### config.mk
export PLATFORM = ihp-sg13g2
export DESIGN_NAME = button_conditioner_flat
export DESIGN_NICKNAME = d
export VERILOG_FILES = /design/src/rtl/button_conditioner_if.sv /design/src/rtl/button_conditioner.sv /design/src/flat_wrapper.sv
export SDC_FILE = /design/constraint.sdc
export NUM_CORES = 1
export LEC_CHECK = 0
export BUFFER_PORTS_ARGS = -buffer_cell sg13g2_buf_2
export CORE_UTILIZATION = 27
export CTS_CLUSTER_DIAMETER = 120
export DETAILED_ROUTE_END_ITERATION = 16
export PLACE_DENSITY = 0.38
export REMOVE_ABC_BUFFERS = 1
export SYNTH_ARGS = -nofsm -noshare
export SYNTH_HDL_FRONTEND = slang
export SYNTH_SLANG_ARGS = --single-unit
export TNS_END_PERCENT = 30
### constraint.sdc
create_clock -name clk -period 1.7 [get_ports clk]
set_input_delay 0.34 -clock clk [delete_from_list [all_inputs] [get_ports clk]]
set_output_delay 0.34 -clock clk [all_outputs]
set_load 0.02 [all_outputs]
### src/rtl/button_conditioner_if.sv
// Button bundle between the board pins and the conditioner.
// The master side drives raw pins; the slave side (the conditioner) drives the clean outputs.
interface button_conditioner_if #(
  parameter int unsigned NUM_BTN = 5
);
  logic [NUM_BTN-1:0] btn_raw;
  logic [NUM_BTN-1:0] btn_level;
  logic [NUM_BTN-1:0] btn_press;
  logic [NUM_BTN-1:0] btn_release;
  logic [NUM_BTN-1:0] btn_repeat;

  modport master (
    output btn_raw,
    input  btn_level,
    input  btn_press,
    input  btn_release,
    input  btn_repeat
  );

  modport slave (
    input  btn_raw,
    output btn_level,
    output btn_press,
    output btn_release,
    output btn_repeat
  );
endinterface

### src/rtl/button_conditioner.sv
// Per-button synchronizer, debouncer and auto-repeat strobe generator.
// Every channel has its own counters, so channels never interact.
module button_conditioner #(
  parameter int unsigned NUM_BTN       = 5,
  parameter int unsigned DB_CYCLES     = 1000000,
  parameter int unsigned REPEAT_DELAY  = 50000000,
  parameter int unsigned REPEAT_PERIOD = 10000000
) (
  input logic                 clk,
  input logic                 rst_n,
  button_conditioner_if.slave btn_if
);

  localparam int unsigned DbW    = $clog2(DB_CYCLES + 1);
  localparam int unsigned RepMax = (REPEAT_DELAY > REPEAT_PERIOD) ? REPEAT_DELAY : REPEAT_PERIOD;
  // The repeat counter only ever holds values up to RepMax-1.
  localparam int unsigned RepW   = (RepMax < 2) ? 1 : $clog2(RepMax);

  localparam logic [DbW-1:0]  DbLast     = DbW'(DB_CYCLES - 1);
  localparam logic [RepW-1:0] DelayLast  = RepW'((REPEAT_DELAY == 0) ? 0 : REPEAT_DELAY - 1);
  localparam logic [RepW-1:0] PeriodLast = RepW'((REPEAT_PERIOD == 0) ? 0 : REPEAT_PERIOD - 1);

  logic [NUM_BTN-1:0] sync1_q, sync2_q;
  logic [NUM_BTN-1:0] level_q, level_d;
  logic [NUM_BTN-1:0] press_q, press_d;
  logic [NUM_BTN-1:0] rel_q, rel_d;
  logic [NUM_BTN-1:0] repeat_q, repeat_d;
  logic [NUM_BTN-1:0] first_q, first_d;
  logic [DbW-1:0]     db_cnt_q  [NUM_BTN];
  logic [DbW-1:0]     db_cnt_d  [NUM_BTN];
  logic [RepW-1:0]    rep_cnt_q [NUM_BTN];
  logic [RepW-1:0]    rep_cnt_d [NUM_BTN];

  // Debounce and repeat next-state for every channel.
  always_comb begin
    level_d  = level_q;
    press_d  = '0;
    rel_d    = '0;
    repeat_d = '0;
    first_d  = first_q;
    for (int i = 0; i < NUM_BTN; i++) begin
      db_cnt_d[i]  = '0;
      rep_cnt_d[i] = '0;

      // Count consecutive cycles the synchronized input disagrees with the accepted level.
      if (sync2_q[i] != level_q[i]) begin
        if (db_cnt_q[i] == DbLast) begin
          level_d[i] = sync2_q[i];
          press_d[i] = sync2_q[i];
          rel_d[i]   = ~sync2_q[i];
        end else begin
          db_cnt_d[i] = db_cnt_q[i] + DbW'(1);
        end
      end

      // A release accepted this edge suppresses any repeat that would land on it.
      if (press_d[i]) begin
        repeat_d[i] = 1'b1;
        first_d[i]  = 1'b1;
      end else if (rel_d[i] || !level_q[i] || (REPEAT_DELAY == 0)) begin
        first_d[i] = 1'b0;
      end else if (first_q[i] && (rep_cnt_q[i] == DelayLast)) begin
        repeat_d[i] = 1'b1;
        first_d[i]  = 1'b0;
      end else if (!first_q[i] && (rep_cnt_q[i] == PeriodLast)) begin
        repeat_d[i] = 1'b1;
      end else begin
        rep_cnt_d[i] = rep_cnt_q[i] + RepW'(1);
      end
    end
  end

  // State registers, including the two-flop synchronizer on the raw pins.
  always_ff @(posedge clk or negedge rst_n) begin
    if (!rst_n) begin
      sync1_q  <= '0;
      sync2_q  <= '0;
      level_q  <= '0;
      press_q  <= '0;
      rel_q    <= '0;
      repeat_q <= '0;
      first_q  <= '0;
      for (int i = 0; i < NUM_BTN; i++) begin
        db_cnt_q[i]  <= '0;
        rep_cnt_q[i] <= '0;
      end
    end else begin
      sync1_q  <= btn_if.btn_raw;
      sync2_q  <= sync1_q;
      level_q  <= level_d;
      press_q  <= press_d;
      rel_q    <= rel_d;
      repeat_q <= repeat_d;
      first_q  <= first_d;
      for (int i = 0; i < NUM_BTN; i++) begin
        db_cnt_q[i]  <= db_cnt_d[i];
        rep_cnt_q[i] <= rep_cnt_d[i];
      end
    end
  end

  assign btn_if.btn_level   = level_q;
  assign btn_if.btn_press   = press_q;
  assign btn_if.btn_release = rel_q;
  assign btn_if.btn_repeat  = repeat_q;

endmodule

### src/flat_wrapper.sv
// flat-port wrapper written by rule: the top's interface ports become plain ports
module button_conditioner_flat 
#(
  parameter int unsigned NUM_BTN       = 5,
  parameter int unsigned DB_CYCLES     = 1000000,
  parameter int unsigned REPEAT_DELAY  = 50000000,
  parameter int unsigned REPEAT_PERIOD = 10000000
)
  (clk, rst_n, btn_if_btn_raw, btn_if_btn_level, btn_if_btn_press, btn_if_btn_release, btn_if_btn_repeat);
  button_conditioner_if #(.NUM_BTN(NUM_BTN)) btn_if_i ();
  input logic clk;
  input logic rst_n;
  input wire logic [$bits(btn_if_i.btn_raw)-1:0] btn_if_btn_raw;
  output wire logic [$bits(btn_if_i.btn_level)-1:0] btn_if_btn_level;
  output wire logic [$bits(btn_if_i.btn_press)-1:0] btn_if_btn_press;
  output wire logic [$bits(btn_if_i.btn_release)-1:0] btn_if_btn_release;
  output wire logic [$bits(btn_if_i.btn_repeat)-1:0] btn_if_btn_repeat;
  assign btn_if_i.btn_raw = btn_if_btn_raw;
  assign btn_if_btn_level = btn_if_i.btn_level;
  assign btn_if_btn_press = btn_if_i.btn_press;
  assign btn_if_btn_release = btn_if_i.btn_release;
  assign btn_if_btn_repeat = btn_if_i.btn_repeat;
  button_conditioner #(.NUM_BTN(NUM_BTN), .DB_CYCLES(DB_CYCLES), .REPEAT_DELAY(REPEAT_DELAY), .REPEAT_PERIOD(REPEAT_PERIOD)) u_core (.clk(clk), .rst_n(rst_n), .btn_if(btn_if_i));
endmodule
==> results.toml, run 1 <==
[place]
portBuffers = 26
placed_cell_area_um2 = 24000
place.detailed.hpwl_mm = 27.0
place.gp.congestion = 0.455

[layout]
area_growth_pct = 10.7
design_area_um2 = 26300
layout-drive-gt1-share_pct = 7.24
insertedDiodeCount = 0
final_nets = 1424
nFillCells = 5765

[synthesis]
synth_seq_cells = 265
synthSimpleGateAreaFrac_pct = 26.1
synth_compound_area_share_pct = 1.26
synthXorXnorAreaFrac_pct = 13.6
avgSynthCellArea_um2 = 17.8
ys_seq_area_share_pct = 54.7
synth_comb_area_leader = "simple AND/OR/NAND/NOR gates"
synthMuxAreaShare_pct = 0.0764
ys.warnings.count = 1
ys.flop_type = "dfrbpq_1"
synth_area_leaders = "dfrbpq_1 (55%), xor2_1 (7.1%), nor2_1 (6.9%)"
synthesis.area_um2 = 23700
yosysTopAreaCellShare_pct = 54.7
syn-instance-count = 1333
yosys.area.top_type = "dfrbpq_1"
yosysUniqueCellTypes = 32

[sta]
rsz0062_at_grt = "false"
drv_slew = 0
finClkSkew_ps = 4.76
tightest_slew_ps = 496
relSlewSlack_pct = 80.2
setup_viol = 0
setup_tns_ps = 0
whs_ps = 157
finalHoldViolCount = 0
fanout_violations = 0
post-route-period-util_pct = 86.8
fin_crit_ps = 1480
max_freq_ghz = 0.678

[clock_tree]
postCtsSetupRepairBufs = 0
cts_hold_buf = 0
clk_pin_slew_worst_paths_ps = 30
cts_buffers = 43
cts_sinks = 265
cts_tree = "done"
cts-root-buf = "buf_16"
cts_resized = 0
clock_latency_ps = 270
htree_num_levels = 3
cts_buffer_depth = 3

[global_route]
grt_first_pass_wirelength_mm = 62.9
grt.overflow.total = 0
grt_pass1_vias = 9840
grt.total_usage_pct = 4.64
antenna_found_initial = 0
grt_max_degree = 9

[critical_path]
cp-end-kind = "flop"
cp_max_fo = 8
crit_path_top_delay_cell = "nor4_1"
crit_chain = "nand4_1 > nor4_1 > buf_8 > nand4_1 > xor2_1 > nor2_1"
arrival_ps = 1620
critPathMaxStageDelay_ps = 430
crit_buf_inv = 1
cp_common_cell = "nand4_1"
cp_top_family = "simple AND/OR/NAND/NOR gates"
path_class = "reg2reg"
crit_path_start_kind = "flop"
critPathRequiredTime_ps = 1840

[detailed_routing]
vias_per_cell = 6.37
drt_wl_total_mm = 38.0
wl_per_cell_um = 26.7
first_pass_iters = 5
first_iter_violations = 315
num_vias = 9065
drc = 0
ant_nets = 0

[floorplan]
start_util_pct = 27.2
num_rows = 78
chipHeight_um = 332
dieArea_um2 = 110000
core_um2 = 87300
nWellTaps = 0
die_w_um = 332
io_pins = 27

[pwr]
irDropWorstVdd_mv = 7.71
p_leak_nw = 3930
seq_power_share_pct = 56.8
fin_total_pwr_mw = 15.0
p_sw_share_pct = 14.7
p_sw_mw = 2.20
combPwrFrac_pct = 1.2
pwr-share-clk_pct = 42.0
powerDensity_nw_per_um2 = 570
p_int_mw = 12.8

[worst_hold_path]
hold_path.class = "in2reg"

[flow_run]
drv_cap = 0

[run_status]
status = "complete, no violations"
## stage by stage
| step | utilization (%) | cells | setup WS (ps) |
|---|---|---|---|
| after CTS | 30.1 | 1423 | 208 |
| final | 30.1 | 1423 | 225 |
| after global placement | 27.5 | 1372 | 244 |
| after detailed placement | 27.5 | 1372 | 221 |
| after global routing | 30.1 | 1423 | 62.3 |
| after floorplan | - | 1251 | 156 |
## state kept, by name, summed over array words and instances, names as in the netlist
name and flops:
u_core.btn_if.btn_level 5, u_core.btn_if.btn_press 5, u_core.btn_if.btn_release 5, u_core.btn_if.btn_repeat 5
u_core.db_cnt_q 100, u_core.first_q 5, u_core.rep_cnt_q 130, u_core.sync1_q 5
u_core.sync2_q 5
## final cells by class
class	count	area (um2)	area share, %
clock buffers	50	2250	8.55
inverters	55	299	1.14
clock inverters	1	10.9	0.0414
flip-flops and latches	265	13000	49.4
multi-input cells	931	9730	37.0
repair buffers	121	1020	3.87
## metal layers
layer   share of wire, %  GRT usage, %  routed length (um)
Metal2                50          10.4               19100
Metal3                49          8.28               18700
Metal4              0.45             0                 172
Metal5                 0             0                   0
## cell usage in the layout (no fill, tap or decap), drive strengths merged
cell / netlist / routed
nand4: 79 / 79
nand2b: 11 / 11
nand3b: 4 / 4
a21o: 1 / 1
a21oi: 5 / 5
nor2b: 10 / 10
a221oi: 6 / 6
mux2: 1 / 1
dfrbpq: 265 / 265
and2: 40 / 40
nand3: 73 / 73
or4: 9 / 9
xor2: 116 / 116
nor4: 47 / 47
nand2: 85 / 85
or3: 5 / 5
nor2: 227 / 227
nor3: 34 / 34
inv: 55 / 56
and4: 23 / 23
o21ai: 17 / 17
xnor2: 106 / 106
or2: 14 / 14
and3: 18 / 18
buf: 82 / 171
## cell usage after synthesis, types with 10 or more instances
cell        n
dfrbpq_1  265
nor2_1    227
xor2_1    116
xnor2_1   106
nand2_1    82
nand4_1    79
nand3_1    73
inv_1      55
buf_1      51
nor4_1     42
and2_1     40
nor3_1     30
and4_1     23
buf_2      21
and3_1     17
o21ai_1    17
or2_1      14
nand2b_1   11
nor2b_1    10
## worst paths after layout
path,start,endpoint,slack [ps],cells after the start
hold / removal,btn_if_btn_raw[0],u_core.sync1_q[0],160,1
setup / recovery,u_core.rep_cnt_q[26],u_core.rep_cnt_q[49],220,6
hold reg to reg,u_core.sync1_q[1],u_core.sync2_q[1],190,0
setup reg to reg,u_core.rep_cnt_q[26],u_core.rep_cnt_q[49],220,6
min in group asynchronous,rst_n,u_core.sync2_q[3],420,2
max in group asynchronous,rst_n,u_core.rep_cnt_q[70],800,4
## power by group through the flow
stage	combinational (mW)	sequential, mW	clock [mW]
6_report	0.182	8.51	6.28
5_1_grt	0.210	8.50	6.67
4_1_cts	0.191	8.50	6.42
3_5_place_dp	0.189	8.57	0
3_3_place_gp	0.191	8.57	0
2_1_floorplan	0.0410	8.57	0
## cell families (layout without fill, tap and decap cells)
logic type | Yosys count | in the layout
flops | 265 | 265
simple gates | 679 | 679
mux | 1 | 1
buf+inv | 137 | 227
xor+xnor | 222 | 222
compound gates | 29 | 29
## worst reg2reg max path: stages, from the launching register on
cell,delay (ps)
dfrbpq_1,230
nand4_1,190
nor4_1,430
buf_8,190
nand4_1,130
xor2_1,120
nor2_1,60
Power figures use the tool's default switching activity.
==> run 2: changes to the inputs <==
--- a/config.mk
+++ b/config.mk
@@ -6,11 +6,11 @@
 export NUM_CORES = 1
 export LEC_CHECK = 0
 export BUFFER_PORTS_ARGS = -buffer_cell sg13g2_buf_2
+export CAP_MARGIN = 30
 export CORE_UTILIZATION = 27
 export CTS_CLUSTER_DIAMETER = 120
 export DETAILED_ROUTE_END_ITERATION = 16
 export PLACE_DENSITY = 0.38
-export REMOVE_ABC_BUFFERS = 1
 export SYNTH_ARGS = -nofsm -noshare
 export SYNTH_HDL_FRONTEND = slang
 export SYNTH_SLANG_ARGS = --single-unit
==> constraint.sdc (replaced) <==
create_clock -name clk -period 1.5 [get_ports clk]
set_input_delay 0.3 -clock clk [delete_from_list [all_inputs] [get_ports clk]]
set_output_delay 0.3 -clock clk [all_outputs]
set_load 0.02 [all_outputs]
==> run 2 against run 1 <==
Die area unchanged. Hold slack worse by 38 ps. Setup slack lost 83 ps. Largest cell class unchanged. Clock skew is 1.5 ps higher. Design area up 1.0%. Clock-buffer cell count did not move. Clock power is 14% higher. Non-clock buffer count up 19. Maximum frequency rose by 8.6%.
==> results.toml, run 2 (synthesized netlist as in run 1, its figures left out) <==
[layout]
area_growth_pct = 11.8
nFillCells = 5742
final_nets = 1443
regMostFlops = "u_core.rep_cnt_q"
layout_commonest_cell = "dfrbpq_1"
regArea_um2 = 13000
utilization_pct = 30.4
multi_input_area_um2 = 9770
insertedDiodeCount = 0
largest_reg_flops = 130
reg_top3 = "u_core.rep_cnt_q: 130 flops, u_core.db_cnt_q: 100 flops"
layout-drive-gt1-share_pct = 8.60
layout_common_cells = "dfrbpq_1 (265), nor2_1 (227), xor2_1 (116)"

[critical_path]
critPathRequiredTime_ps = 1640
cp_max_fo = 5
crit_chain = "nand4_1 > buf_1 > nor4_2 > nand4_1 > xor2_1 > nor2_1"
r2r_slack_ps = 140
critPathMaxStageDelay_ps = 290
cp-startpoint = "u_core.db_cnt_q[21]"
cp-end-kind = "flop"
crit_path_start_kind = "flop"
arrival_ps = 1500
reg2reg_to = "u_core.db_cnt_q[39]"
cp_common_cell = "nand4_1"
rr_worst_depth = 6
path_class = "reg2reg"
r2r_start = "u_core.db_cnt_q[21]"
crit_path_top_delay_cell = "nor4_2"

[floorplan]
core_um2 = 87300
die_w_um = 332
num_rows = 78
io_pins = 27
nWellTaps = 0
chipHeight_um = 332
start_util_pct = 27.2
dieArea_um2 = 110000

[detailed_routing]
first_iter_violations = 308
num_vias = 9019
ant_nets = 0
wl_per_cell_um = 26.2
wl_metal2_mm = 19.8
wl_metal3_mm = 17.8
route.metal4.wl_um = 156
drt_wl_total_mm = 37.8
first_pass_iters = 4
drc = 0
vias_per_cell = 6.25

[place]
place.detailed.hpwl_mm = 26.9
portBuffers = 26
place.gp.congestion = 0.455

[sta]
drv_slew = 0
relSlewSlack_pct = 80.6
max_freq_ghz = 0.736
post-route-period-util_pct = 90.6
finClkSkew_ps = 6.28
setup_viol = 0
fanout_violations = 0
rsz0062_at_grt = "false"
setup_tns_ps = 0
fin_crit_ps = 1360
tightest_slew_ps = 485
finalHoldViolCount = 0

[run_status]
status = "complete, no violations"

[clock_tree]
cts_tree = "done"
cts_buffers = 43
cts_sinks = 265
clock_latency_ps = 270
clk_pin_slew_worst_paths_ps = 30
cts_buffer_depth = 3
cts-root-buf = "buf_16"
cts_hold_buf = 0
htree_num_levels = 3

[flow_run]
drv_cap = 0

[worst_hold_path]
hold_depth = 1
hold_path_end = "u_core.sync1_q[1]"
hold_path.class = "in2reg"
hp-start = "btn_if_btn_raw[1]"

[pwr]
powerDensity_nw_per_um2 = 640
p_leak_nw = 3910
irDropWorstVdd_mv = 5.86

[global_route]
grt.overflow.total = 0
grt.total_usage_pct = 4.56
grt_first_pass_wirelength_mm = 62.2
grt_pass1_vias = 9822
antenna_found_initial = 0
grt_max_degree = 9

[synthesis]
synth_fp_nets = 1340
==> run 2: changes by cell type in the layout (fill, tap and decap cells not counted), moves of 2 or more <==
cell | previous run | this run
buf_1 | 82 | 84
buf_2 | 33 | 48
buf_8 | 5 | 7
nor3_1 | 30 | 28
nor3_2 | 4 | 6
nor4_1 | 42 | 40
nor4_2 | 5 | 7
==> run 2: worst max-delay path by stage <==
stage                           endpoint  cells after the start
finish               u_core.db_cnt_q[39]                      6
global route         u_core.db_cnt_q[39]                      6
CTS                 u_core.rep_cnt_q[29]                      6
detailed placement  u_core.rep_cnt_q[29]                      6
global placement    u_core.rep_cnt_q[81]                      6
floorplan           u_core.rep_cnt_q[34]                      9
==> run 2: repair_timing <==
action	in CTS	in global routing
setup buffers	0	1
setup endpoints to repair	0	31
gates resized for setup	0	8
==> run 2: power by group <==
group	internal (mW)	switching [mW]
Sequential	9.61	0.0260
Clock	4.84	2.29
Combinational	0.0652	0.146
Total	14.5	2.46
==> run 2: routing by layer <==
| metal | track usage, % | part of all wire (%) | vias up |
|---|---|---|---|
| Metal5 | 0 | 0 | - |
| Metal4 | 0 | 0.41 | 0 |
| Metal1 | - | - | 4874 |
| Metal3 | 7.81 | 47 | 46 |
| Metal2 | 10.7 | 52 | 4099 |
==> run 2: per-stage QoR <==
stage	cells	power [mW]	area, um2	setup slack [ps]	hold slack (ps)
after global routing	1442	17.4	26500	0.172	60.0
after detailed placement	1390	9.94	24200	58.0	184
final	1442	17.0	26500	142	119
after global placement	1389	9.94	24200	63.2	185
after floorplan	1333	9.77	23700	233	184
after CTS	1441	17.2	26500	38.4	61.6
==> run 2: cell type report <==
| class | instances | share of cell area [%] |
|---|---|---|
| clock inverters | 1 | 0.0205 |
| repair buffers | 140 | 4.61 |
| clock buffers | 50 | 8.54 |
| inverters | 55 | 1.13 |
| flip-flops and latches | 265 | 48.9 |
| multi-input cells | 931 | 36.8 |
==> run 2: critical path, delay by kind of cell (launching register included) <==
kind,cells,cell delay [ps]
flops,1,220
simple gates,4,720
buf+inv,1,170
xor+xnor,1,120
==> run 3: changes to the inputs <==
==> constraint.sdc (replaced) <==
create_clock -name clk -period 1.44 [get_ports clk]
set_input_delay 0.288 -clock clk [delete_from_list [all_inputs] [get_ports clk]]
set_output_delay 0.288 -clock clk [all_outputs]
set_load 0.02 [all_outputs]
==> run 3 against run 2 <==
Combinational power up 8%. Largest power group unchanged. Sequential cell count did not move. Largest cell class unchanged. Register-to-register slack worse by 20 ps. Design area grew 1.0%.
==> results.toml, run 3 (synthesized netlist as in run 1, its figures left out) <==
[global_route]
grt_pass1_vias = 9939
grt_first_pass_wirelength_mm = 62.5
grt_max_degree = 9
grt.overflow.total = 0
grt.total_usage_pct = 4.60
antenna_found_initial = 0

[clock_tree]
cts_buffers = 43
clk_pin_slew_worst_paths_ps = 30
cts-root-buf = "buf_16"
cts_buffer_depth = 3
htree_num_levels = 3
clock_latency_ps = 270
cts_tree = "done"
cts_sinks = 265

[floorplan]
io_pins = 27
core_um2 = 87300
chipHeight_um = 332
die_w_um = 332
start_util_pct = 27.2
num_rows = 78
dieArea_um2 = 110000
nWellTaps = 0

[pwr]
p_sw_share_pct = 14.5
combPwrFrac_pct = 1.3
p_int_mw = 15.1
p_sw_mw = 2.56
fin_total_pwr_mw = 17.7
powerDensity_nw_per_um2 = 660
p_leak_nw = 3900
seq_power_share_pct = 56.7
pwr-share-clk_pct = 42.0
irDropWorstVdd_mv = 12.5

[layout]
layout_commonest_cell = "dfrbpq_1"
largest_reg_flops = 130
area_growth_pct = 12.9
final_nets = 1474
utilization_pct = 30.7
layout-drive-gt1-share_pct = 8.76
reg_top3 = "u_core.rep_cnt_q: 130 flops, u_core.db_cnt_q: 100 flops"
layout_common_cells = "dfrbpq_1 (265), nor2_1 (227), xor2_1 (116)"
regMostFlops = "u_core.rep_cnt_q"
fin_cells = 1473
insertedDiodeCount = 0
design_area_um2 = 26800

[critical_path]
r2r_slack_ps = 120
cp-end-kind = "flop"
crit_path_start_kind = "flop"
cp_common_cell = "nand4_1"
arrival_ps = 1470
cp_max_fo = 5
critPathMaxStageDelay_ps = 280
path_class = "reg2reg"
crit_chain = "nand4_1 > buf_1 > nor4_2 > nand4_1 > xor2_1 > nor2_1"
crit_path_top_delay_cell = "nor4_2"
critPathRequiredTime_ps = 1590

[detailed_routing]
ant_nets = 0
wl_metal2_mm = 20.0
vias_per_cell = 6.21
drt_wl_total_mm = 37.9
first_pass_iters = 4
route.metal4.wl_um = 93
first_iter_violations = 342
drc = 0
wl_per_cell_um = 25.7
wl_metal3_mm = 17.8
num_vias = 9147

[sta]
relSlewSlack_pct = 87.1
finalHoldViolCount = 0
fin_crit_ps = 1320
max_freq_ghz = 0.756
fanout_violations = 0
setup_viol = 0
post-route-period-util_pct = 91.9
finClkSkew_ps = 5.33
tightest_slew_ps = 324
setup_tns_ps = 0
rsz0062_at_grt = "false"
drv_slew = 0
whs_ps = 106
postLayoutSetupSlackWorst_ps = 117

[synthesis]
synth_fp_nets = 1340

[place]
portBuffers = 26
placed_cell_area_um2 = 24500
dp_cells = 1416
place.gp.congestion = 0.458
place.detailed.hpwl_mm = 27.5
pre_cts_ws_ps = 41.5

[flow_run]
drv_cap = 0

[run_status]
status = "complete, no violations"

[worst_hold_path]
hold_path.class = "in2reg"
==> run 3: changes by cell type in the layout (fill, tap and decap cells not counted), sizes merged <==
cell,delta
buf,+31
==> run 3: what timing repair did <==
item                                    CTS  global route
endpoints found under the setup margin    0            54
hold buffers                              0             0
setup buffers                             0             6
resized for setup                         0             6
==> run 3: worst max-delay path, delay by kind of cell (launching register included) <==
| family | cells | cell delay [ps] |
|---|---|---|
| and+or+nand+nor | 4 | 700 |
| buffers and inverters | 1 | 170 |
| xor gates and xnor gates | 1 | 120 |
| DFF | 1 | 210 |
==> run 3: final timing paths <==
kind                            cells past startpoint                start                    endpoint
worst max-delay path                                6  u_core.db_cnt_q[22]         u_core.db_cnt_q[39]
worst min-delay path                                1    btn_if_btn_raw[4]           u_core.sync1_q[4]
worst max register to register                      6  u_core.db_cnt_q[22]         u_core.db_cnt_q[39]
worst min register to register                      0    u_core.sync1_q[0]           u_core.sync2_q[0]
max in group asynchronous                           3                rst_n  u_core.btn_if.btn_press[0]
min in group asynchronous                           2                rst_n         u_core.db_cnt_q[43]
==> run 3: final cells by class <==
type	instances	area, um2
flip-flops and latches	265	13000
clock inverters	1	5.44
multi-input cells	931	9760
fillers	5725	60500
clock buffers	50	2270
repair buffers	171	1500
inverters	55	299
==> run 3: routing by layer <==
layer | up-vias | track usage (%) | share of wire, %
Metal1 | 4943 | - | -
Metal2 | 4178 | 10.8 | 53
Metal3 | 24 | 7.85 | 47
Metal4 | 2 | 0 | 0.25
Metal5 | - | 0 | 0.016
==> run 3: power by group through the flow <==
| stage | clock network (mW) | registers [mW] | logic, mW |
|---|---|---|---|
| after floorplan | 0 | 10.1 | 0.0598 |
| after global placement | 0 | 10.1 | 0.241 |
| after detailed placement | 0 | 10.1 | 0.240 |
| after CTS | 7.60 | 10.0 | 0.241 |
| after global routing | 7.89 | 10.0 | 0.262 |
| final | 7.43 | 10.0 | 0.230 |
